==> src/rtl/mem_cycle_ctrl_pkg.sv <==
// Shared definitions for the CPU memory cycle controller:
// bank-register addresses, field positions, timeout and FSM states.
package mem_cycle_ctrl_pkg;

  localparam logic [11:0] EB_ADDR = 12'h003;
  localparam logic [11:0] FB_ADDR = 12'h004;
  localparam logic [11:0] BB_ADDR = 12'h006;

  localparam int EB_LSB    = 8;
  localparam int FB_LSB    = 10;
  localparam int BB_EB_LSB = 0;

  localparam int TIMEOUT = 15;

  typedef enum logic [1:0] {
    ST_IDLE,
    ST_REG,
    ST_MEM,
    ST_DONE
  } state_e;

  function automatic logic isBankReg(input logic [11:0] addr);
    return (addr == EB_ADDR) || (addr == FB_ADDR) || (addr == BB_ADDR);
  endfunction

endpackage

==> src/rtl/mem_cycle_ctrl_banks.sv <==
// Bank register storage (eBank, fBank, superBank) with the register read
// mux and the deferred superbank update applied when the FSM returns to idle.
module mem_bank_regs
  import mem_cycle_ctrl_pkg::*;
(
  input  logic        clk_i,
  input  logic        reset_i,
  input  logic        inIdle_i,
  input  logic        enterIdle_i,
  input  logic        regWe_i,
  input  logic [11:0] regAddr_i,
  input  logic [15:0] regWdata_i,
  input  logic        sbWe_i,
  input  logic        sbData_i,
  output logic [2:0]  eBank_o,
  output logic [4:0]  fBank_o,
  output logic        superBank_o,
  output logic [15:0] regRdata_o
);

  logic [2:0] eBank_q, eBank_d;
  logic [4:0] fBank_q, fBank_d;
  logic       sb_q, sb_d;
  logic       pend_q, pend_d;
  logic       pendVal_q, pendVal_d;
  logic       unusedWdata;

  assign unusedWdata = ^{regWdata_i[15], regWdata_i[7:3]};

  // BB is only a second view of the same eBank/fBank storage.
  always_comb begin
    regRdata_o = '0;
    case (regAddr_i)
      EB_ADDR: regRdata_o[EB_LSB +: 3] = eBank_q;
      FB_ADDR: regRdata_o[FB_LSB +: 5] = fBank_q;
      BB_ADDR: begin
        regRdata_o[FB_LSB +: 5]    = fBank_q;
        regRdata_o[BB_EB_LSB +: 3] = eBank_q;
      end
      default: regRdata_o = '0;
    endcase
  end

  always_comb begin
    eBank_d   = eBank_q;
    fBank_d   = fBank_q;
    sb_d      = sb_q;
    pend_d    = pend_q;
    pendVal_d = pendVal_q;
    if (regWe_i) begin
      case (regAddr_i)
        EB_ADDR: eBank_d = regWdata_i[EB_LSB +: 3];
        FB_ADDR: fBank_d = regWdata_i[FB_LSB +: 5];
        BB_ADDR: begin
          fBank_d = regWdata_i[FB_LSB +: 5];
          eBank_d = regWdata_i[BB_EB_LSB +: 3];
        end
        default: ;
      endcase
    end
    // A strobe on the very edge back into idle is the latest one, so it wins.
    if (inIdle_i) begin
      if (sbWe_i) sb_d = sbData_i;
    end else if (enterIdle_i) begin
      if (sbWe_i)      sb_d = sbData_i;
      else if (pend_q) sb_d = pendVal_q;
      pend_d = 1'b0;
    end else if (sbWe_i) begin
      pend_d    = 1'b1;
      pendVal_d = sbData_i;
    end
  end

  always_ff @(posedge clk_i or posedge reset_i) begin
    if (reset_i) begin
      eBank_q   <= '0;
      fBank_q   <= '0;
      sb_q      <= 1'b0;
      pend_q    <= 1'b0;
      pendVal_q <= 1'b0;
    end else begin
      eBank_q   <= eBank_d;
      fBank_q   <= fBank_d;
      sb_q      <= sb_d;
      pend_q    <= pend_d;
      pendVal_q <= pendVal_d;
    end
  end

  assign eBank_o     = eBank_q;
  assign fBank_o     = fBank_q;
  assign superBank_o = sb_q;

endmodule

==> src/rtl/mem_cycle_ctrl.sv <==
// CPU memory cycle controller: captures a CPU request, serves bank registers
// internally, blocks fixed-memory writes and runs a timed memory access.
module mem_cycle_ctrl
  import mem_cycle_ctrl_pkg::*;
(
  input  logic        clk_i,
  input  logic        reset_i,
  input  logic        cpuReq_i,
  input  logic        cpuWe_i,
  input  logic [11:0] cpuAddr_i,
  input  logic [15:0] cpuWdata_i,
  output logic        cpuAck_o,
  output logic [15:0] cpuRdata_o,
  output logic        cpuFault_o,
  input  logic        sbWe_i,
  input  logic        sbData_i,
  output logic [11:0] memAddr_o,
  output logic [2:0]  eBank_o,
  output logic [4:0]  fBank_o,
  output logic        superBank_o,
  output logic        memReq_o,
  output logic        memWe_o,
  output logic [15:0] memWdata_o,
  input  logic [15:0] memRdata_i,
  input  logic        memAck_i
);

  state_e      state_q, state_d;
  logic        we_q, we_d;
  logic [11:0] addr_q, addr_d;
  logic [15:0] wdata_q, wdata_d;
  logic [3:0]  cnt_q, cnt_d;
  logic [15:0] rdata_q, rdata_d;
  logic        fault_q, fault_d;
  logic [15:0] regRdata;
  logic        inIdle, enterIdle, regWe;

  assign inIdle    = (state_q == ST_IDLE);
  assign enterIdle = (state_q != ST_IDLE) && (state_d == ST_IDLE);
  assign regWe     = (state_q == ST_REG) && we_q;

  mem_bank_regs u_banks (
    .clk_i       (clk_i),
    .reset_i     (reset_i),
    .inIdle_i    (inIdle),
    .enterIdle_i (enterIdle),
    .regWe_i     (regWe),
    .regAddr_i   (addr_q),
    .regWdata_i  (wdata_q),
    .sbWe_i      (sbWe_i),
    .sbData_i    (sbData_i),
    .eBank_o     (eBank_o),
    .fBank_o     (fBank_o),
    .superBank_o (superBank_o),
    .regRdata_o  (regRdata)
  );

  always_comb begin
    state_d    = state_q;
    we_d       = we_q;
    addr_d     = addr_q;
    wdata_d    = wdata_q;
    cnt_d      = cnt_q;
    rdata_d    = rdata_q;
    fault_d    = fault_q;
    cpuAck_o   = 1'b0;
    cpuRdata_o = '0;
    cpuFault_o = 1'b0;
    memReq_o   = 1'b0;
    memWe_o    = 1'b0;
    memWdata_o = '0;
    case (state_q)
      ST_IDLE: begin
        cnt_d   = '0;
        rdata_d = '0;
        fault_d = 1'b0;
        if (cpuReq_i) begin
          we_d    = cpuWe_i;
          addr_d  = cpuAddr_i;
          wdata_d = cpuWdata_i;
          if (isBankReg(cpuAddr_i)) begin
            state_d = ST_REG;
          end else if (cpuWe_i && (cpuAddr_i[11:10] != 2'b00)) begin
            state_d = ST_DONE;
            fault_d = 1'b1;
          end else begin
            state_d = ST_MEM;
          end
        end
      end
      ST_REG: begin
        cpuAck_o   = 1'b1;
        cpuRdata_o = we_q ? 16'h0000 : regRdata;
        state_d    = ST_IDLE;
      end
      ST_MEM: begin
        memReq_o   = 1'b1;
        memWe_o    = we_q;
        memWdata_o = wdata_q;
        cnt_d      = cnt_q + 4'd1;
        // An ack on the final allowed cycle still beats the timeout.
        if (memAck_i) begin
          rdata_d = we_q ? 16'h0000 : memRdata_i;
          state_d = ST_DONE;
        end else if (cnt_q == 4'(TIMEOUT - 1)) begin
          rdata_d = '0;
          fault_d = 1'b1;
          state_d = ST_DONE;
        end
      end
      ST_DONE: begin
        cpuAck_o   = 1'b1;
        cpuRdata_o = rdata_q;
        cpuFault_o = fault_q;
        state_d    = ST_IDLE;
      end
      default: state_d = ST_IDLE;
    endcase
  end

  always_ff @(posedge clk_i or posedge reset_i) begin
    if (reset_i) begin
      state_q <= ST_IDLE;
      we_q    <= 1'b0;
      addr_q  <= '0;
      wdata_q <= '0;
      cnt_q   <= '0;
      rdata_q <= '0;
      fault_q <= 1'b0;
    end else begin
      state_q <= state_d;
      we_q    <= we_d;
      addr_q  <= addr_d;
      wdata_q <= wdata_d;
      cnt_q   <= cnt_d;
      rdata_q <= rdata_d;
      fault_q <= fault_d;
    end
  end

  assign memAddr_o = addr_q;

endmodule

==> config.mk <==
export PLATFORM = ihp-sg13g2
export DESIGN_NAME = mem_cycle_ctrl
export DESIGN_NICKNAME = d
export VERILOG_FILES = /design/src/rtl/mem_cycle_ctrl_pkg.sv /design/src/rtl/mem_cycle_ctrl_banks.sv /design/src/rtl/mem_cycle_ctrl.sv
export SDC_FILE = /design/constraint.sdc
export NUM_CORES = 1
export LEC_CHECK = 0
export BUFFER_PORTS_ARGS = -buffer_cell sg13g2_buf_2
export CELL_PAD_IN_SITES_DETAIL_PLACEMENT = 1
export CELL_PAD_IN_SITES_GLOBAL_PLACEMENT = 1
export CORE_ASPECT_RATIO = 0.6
export CORE_UTILIZATION = 25
export CTS_CLUSTER_DIAMETER = 50
export DETAILED_ROUTE_END_ITERATION = 7
export PLACE_DENSITY = 0.6
export SYNTH_ARGS = -nofsm -noshare
export SYNTH_HDL_FRONTEND = slang
export SYNTH_SLANG_ARGS = --single-unit
==> constraint.sdc <==
create_clock -name clk_i -period 1.75 [get_ports clk_i]
set_input_delay 0.175 -clock clk_i [delete_from_list [all_inputs] [get_ports clk_i]]
set_output_delay 0.175 -clock clk_i [all_outputs]
set_load 0.005 [all_outputs]
==> results.md, run 1 <==
* Pins over their fanout limit at 1
* DR vias at 2,491
* Detailed Routing Iterations Pass 1 at 4
* Core footprint at 20,800 µm²
* Rel. slew slack at 86.8%
* Post-synthesis register bit count at 63
* Syn Nets at 345
* GP Congestion at 0.536
* Routed WL at 13,600 µm
* Simple-gate portion of the synthesized area at 16.6%
* VDD IR-drop max at 10,600 µV
* Crit path required time at 1.57 ns
* Area share of the largest cell type after synthesis at 56.7%
* Routed WL per cell at 30.9 µm
* Critical path endpoint category: output pin
* # H-tree levels at 4
* Die span in x at 225 µm
* CP Cell Sequence: nand2b_1 > nor4_2 > nand3_1 > buf_4 > o21ai_1 > buf_2
* Rows at 29
* Critical path launch point: memAddr_o[2]
* Gr ovfl total at 0
* Post-Syn Area at 5440 µm²
* Total leakage power at 859 nW
* Crit Path Class: reg -> out
* Antenna violations before repair at 0
* Final ANT Viol Nets at 0
* Hold Path Class: in -> reg
* Slowest CP cell: nor4_2
* CTS tree: done
* CTS Root Cell: buf_8
* Hold buffer count at CTS at 0
* Iter 0 DRT Violations at 78
* CP Launch Type: register
* Antenna Cells at 0
* Global-route wire length before repair at 20,500 µm
* Critical path fanouts, max at 6
* Peak Freq at 615 MHz
* Final HPWL DP at 11,200 µm
* Synth Instances at 294
* Critical Path Max Stage Delay at 0.27 ns
* Leading area contributor after synthesis: dfrbpq_1
* Dpl ws at 0.324 ns
* # setup viols final at 0
* Fin worst setup slack at 0.124 ns
* Clock Path Buffers at 2
* Die area at 33,600 µm²
* Critical path arrival at 1.45 ns
* Share of post-route cells with drive strength above 1 at 30.8%
* Max cap viols at 0
* GRT Overall Usage at 5.59%
* Period Utilization, post-route at 92.9%
* Status: complete, but fails checks
* Post-layout util at 35.2%
* Vias in the first global route at 2,817
* Die height at 149 µm
* Cell with the most instances after synthesis: dfrbpq_1
* Final net count at 491
* Worst skew pair latency at 0.29 ns
* I/O Buffers at 107
* Post-synthesis compound-gate area fraction at 8.27%
* Clk sinks at 63
* Clk slew on worst S/H paths at 0.03 ns
* Syn_area_per_cell at 18.5 µm²
* Post-synth top flop: dfrbpq_1
* Pwr dens at 847 nW/µm²
* Tapcell count at 0
* Filler-free cell count of the finished design at 439
* Synth area leaders: dfrbpq_1 (57%), mux2_1 (13%), o21ai_1 (5.2%), and2_1 (4.5%), nand2_1 (4.4%)
* Synth warn at 1
* Final setup skew at 0.00596 ns
* XOR/XNOR share of the synthesized area at 0%
* Vias per cell at 5.67
* Least-Margin Pin Slew at 0.330 ns
* Hold wc startpoint: memRdata_i[15]
* Num CTS Buffers at 17
* Synthesis-to-finish area growth at 34.7%
* Synth cell types at 28
* Failing checks: fanout limit
* Worst r2r src: memAddr_o[2]
* Dpl cells at 420
* Sequential cell area fraction in the yosys report at 56.7%
* Crit path time final at 1.63 ns
* Mux contribution to synthesized area at 13.7%
* Max-slew violation total from the final report at 0
* # DRC at 0
* IO Count at 108
* Setup_tns at 0 ns
* Initial Util at 26.1%
* Largest family of logic cells by synthesized area: simple AND/OR/NAND/NOR gates
* Final Hold Fails at 0
* Top cells by count, synth: dfrbpq_1 (63), mux2_1 (40), nand2_1 (33)
* Pin count of the biggest net entering global routing at 17
==> sequential cells by signal (all words and copies together) (netlist names), 2 cells and up <==
signal	count
u_banks.eBank_o	3
wdata_q	16
state_q	2
rdata_q	16
cnt_q	4
memAddr_o	12
u_banks.fBank_o	5
==> placed cells by master (no fill, tap or decap), drive strengths merged <==
cell	synthesis	layout
nand2b	6	6
nor2b	5	5
nand3	6	6
a21o	1	1
and2	27	27
buf	11	155
nand4	2	2
mux2	41	41
inv	30	31
or4	2	2
or3	2	2
nor4	5	5
nand2	33	33
a21oi	13	13
a22oi	3	3
or2	3	3
nor2	6	6
nand3b	1	1
o21ai	31	31
dfrbpq	63	63
nor3	3	3
==> cell families (layout without fill, tap and decap cells) <==
| logic type | Yosys count | count (layout) |
|---|---|---|
| compound gates | 48 | 48 |
| buf+inv | 41 | 186 |
| flops | 63 | 63 |
| mux | 41 | 41 |
| simple gates | 101 | 101 |
==> layout make-up <==
type / count / area [µm²]
sequential: 63 / 3090
clock buffer: 17 / 749
timing repair buffer: 138 / 1210
fill: 1461 / 13500
clock inverter: 1 / 5.44
multi-input combinational: 190 / 2110
inverter: 30 / 163
==> per-layer routing <==
| metal | up-vias | routed length (µm) | global-route usage, % |
|---|---|---|---|
| Metal5 | - | 0 | 0 |
| Metal4 | 0 | 0 | 0 |
| Metal3 | 0 | 6750 | 10.1 |
| Metal2 | 1164 | 6830 | 12.5 |
| Metal1 | 1327 | - | - |
==> final timing paths <==
path                            depth (start not counted)                 end  slack, ns
worst max-delay path                                    6       cpuRdata_o[1]       0.12
worst min-delay path                                    3         rdata_q[15]       0.05
worst max register to register                          4  u_banks.fBank_o[2]       0.46
worst min register to register                          2      u_banks.pend_q       0.29
max in group asynchronous                               4          wdata_q[3]       1.01
min in group asynchronous                               2          wdata_q[6]       0.24
==> where the power goes <==
group / switching (mW) / internal (mW)
clock network: 0.518 / 1.37
logic: 0.635 / 0.720
registers: 0.274 / 2.69
==> worst max-delay path, delay by kind of cell (launching register included) <==
kind | cells | cell delay (ns)
AO/OA/AOI/OAI | 1 | 0.11
buffers and inverters | 2 | 0.23
flip-flops | 1 | 0.24
AND/OR/NAND/NOR | 3 | 0.59
==> per-stage QoR <==
stage	total power, mW	cell area (µm²)	hold WS (ns)
floorplan	3.72	5440	0.262
global placement	4.33	6540	0.274
detailed placement	4.37	6540	0.278
CTS	6.28	7300	0.0282
global route	6.54	7320	0.0250
finish	6.21	7320	0.0461
==> what timing repair did <==
action	4_1_cts	5_1_grt
endpoints found under the setup margin	0	6
setup buffers	0	1
resized for setup	0	2
Note: power is estimated with default switching activity, not from simulation.
==> run 2, diff against run 1 <==
RECOVER_POWER = 100   (was not set)
==> run 2 against run 1 <==
Net effect: clock power hardly changed; fmax is 1.1% higher; clock skew hardly changed; largest cell class unchanged; clock-buffer cell count stayed put; via count is 0.44% lower; largest power group unchanged; highest routed layer is now Metal4; first-iteration DRC count is 6.4% higher; cell count stayed put; the run still ends with fanout limit unresolved; non-clock buffer count stayed put; critical path type unchanged; wire length is 0.15% lower; sequential power hardly changed; register-to-register slack worse by 0.10 ns; die area stayed put.
==> results.md, run 2 (synthesis gave the netlist of run 1 again) <==
* Status: complete, but fails checks (unchanged)
* Failing checks: fanout limit (unchanged)
* GRT Overall Usage at 5.59% (unchanged)
* DR WL Metal4 at 2 µm (was 0 µm)
* Sequential power share at 48.4% (was 47.8%)
* CP Launch Type: register (unchanged)
* Sw frac at 23.1% (was 23.0%)
* Fin worst setup slack at 0.142 ns (was 0.124 ns)
* Antenna violations before repair at 0 (unchanged)
* Routed wl Metal3 at 6750 µm (about the same)
* Worst skew pair latency at 0.29 ns (about the same)
* Vias per cell at 5.65 (was 5.67)
* Critical path arrival at 1.43 ns (was 1.45 ns)
* Tapcell count at 0 (unchanged)
* Peak Freq at 622 MHz (was 615 MHz)
* Hold_ws at 0.0459 ns (was 0.0461 ns)
* Max cap viols at 0 (unchanged)
* Critical path endpoint category: output pin (unchanged)
* Clk pwr share at 30.8% (was 30.4%)
* DR vias at 2,480 (was 2,491)
* CTS tree: done (unchanged)
* Crit path time final at 1.61 ns (was 1.63 ns)
* GP Congestion at 0.536 (unchanged)
* Crit Path Class: reg -> out (unchanged)
* Pin count of the biggest net entering global routing at 17 (unchanged)
* # setup viols final at 0 (unchanged)
* Num CTS Buffers at 17 (unchanged)
* Hold Path Class: in -> reg (unchanged)
* Rel. slew slack at 86.9% (was 86.8%)
* Critical path fanouts, max at 6 (unchanged)
* Max-slew violation total from the final report at 0 (unchanged)
* Iter 0 DRT Violations at 83 (was 78)
* Detailed Routing Iterations Pass 1 at 4 (unchanged)
* Die height at 149 µm (unchanged)
* Gr ovfl total at 0 (unchanged)
* Crit path required time at 1.57 ns (about the same)
* Final net count at 491 (unchanged)
* Clk slew on worst S/H paths at 0.03 ns (about the same)
* Least-Margin Pin Slew at 0.327 ns (was 0.330 ns)
* Commonest non-fill, non-tap cell in the layout: buf_1 (was buf_2)
* Clock Path Buffers at 2 (unchanged)
* DP Area at 6540 µm² (unchanged)
* # H-tree levels at 4 (unchanged)
* IO Count at 108 (unchanged)
* I/O Buffers at 107 (unchanged)
* Final HPWL DP at 11,200 µm (unchanged)
* Comb pwr share at 20.8% (was 21.8%)
* Fillers at 1,477 (was 1,461)
* Int Pwr at 4.70 mW (was 4.78 mW)
* Total leakage power at 859 nW (about the same)
* Initial Util at 26.1% (unchanged)
* Final Hold Fails at 0 (unchanged)
* Routed WL at 13,500 µm (was 13,600 µm)
* Share of post-route cells with drive strength above 1 at 18.2% (was 30.8%)
* # DRC at 0 (unchanged)
* Final ANT Viol Nets at 0 (unchanged)
* Vias in the first global route at 2,817 (unchanged)
* Period Utilization, post-route at 91.9% (was 92.9%)
* Final setup skew at 0.00568 ns (was 0.00596 ns)
* Core footprint at 20,800 µm² (unchanged)
* Rows at 29 (unchanged)
* Net Sw Power at 1.42 mW (was 1.43 mW)
* WL Metal2 at 6800 µm (was 6830 µm)
* VDD IR-drop max at 11,000 µV (was 10,600 µV)
* Clk sinks at 63 (unchanged)
* Die span in x at 225 µm (unchanged)
* Fin area at 7220 µm² (was 7320 µm²)
* Hold buffer count at CTS at 0 (unchanged)
* Global-route wire length before repair at 20,500 µm (unchanged)
* Pwr dens at 848 nW/µm² (was 847 nW/µm²)
* CTS Root Cell: buf_8 (unchanged)
* Routed WL per cell at 30.9 µm (about the same)
* Dpl ws at 0.324 ns (unchanged)
* Die area at 33,600 µm² (unchanged)
* Most frequent cells in the layout: buf_1 (81), dfrbpq_1 (63), buf_2 (56), mux2_1 (40), nand2_1 (32) (was buf_2 (109), dfrbpq_1 (63), mux2_1 (40), nand2_1 (32))
* Antenna Cells at 0 (unchanged)
* Synthesis-to-finish area growth at 32.7% (was 34.7%)
* Pins over their fanout limit at 1 (unchanged)
* Setup_tns at 0 ns (unchanged)
* Post-layout util at 34.6% (was 35.2%)
-- run 2: cell count changes in the layout (fill, tap and decap cells not counted) --
| cell | change |
|---|---|
| buf_1 | +53 |
| buf_2 | -53 |
| nor2b_1 | +1 |
| nor2b_2 | -1 |
| nor3_1 | +1 |
| nor3_2 | -1 |
-- run 2: metrics by stage --
step	power (mW)	instances
final	6.12	439
after global routing	6.46	439
after CTS	6.28	438
after detailed placement	4.37	420
after global placement	4.33	420
after floorplan	3.72	294
-- run 2: critical path, cell delays in order (launching register included) --
cell	delay, ns
dfrbpq_1	0.24
nand2b_1	0.19
nor4_2	0.27
nand3_1	0.13
buf_4	0.12
o21ai_1	0.10
buf_2	0.11
-- run 2: layer usage --
metal / share of wire [%] / vias up / track usage [%]
Metal4: 0.015 / 0 / 0
Metal5: 0 / - / 0
Metal2: 50 / 1148 / 12.5
Metal1: - / 1328 / -
Metal3: 50 / 4 / 10.1
-- run 2: timing repair --
item,CTS,global route
setup endpoints to repair,0,6
gates resized for setup,0,2
setup buffers,0,1
-- run 2: cell type report --
type | instances | area (µm²) | share of cell area (%)
Inverter | 30 | 163 | 2.26
Multi-Input combinational cell | 190 | 2100 | 29.1
Clock buffer | 17 | 749 | 10.4
Timing Repair Buffer | 138 | 1110 | 15.4
Clock inverter | 1 | 5.44 | 0.0754
Sequential cell | 63 | 3090 | 42.8
-- run 2: final timing paths --
path | from | to | slack (ns) | depth (start not counted)
min in group asynchronous | reset_i | wdata_q[6] | 0.24 | 2
max in group asynchronous | reset_i | wdata_q[3] | 0.91 | 4
setup reg to reg | memAddr_o[2] | u_banks.fBank_o[2] | 0.36 | 4
hold reg to reg | u_banks.pend_q | u_banks.pend_q | 0.29 | 2
hold / removal | memRdata_i[15] | rdata_q[15] | 0.05 | 3
setup / recovery | memAddr_o[2] | cpuRdata_o[1] | 0.14 | 6
-- run 2: power groups by stage --
stage               clock, mW  sequential, mW  combinational (mW)
floorplan                   0            2.89               0.828
global placement            0            2.97                1.36
global route             1.99            3.03                1.44
detailed placement          0            2.99                1.38
CTS                      1.92            2.98                1.38
finish                   1.88            2.96                1.27
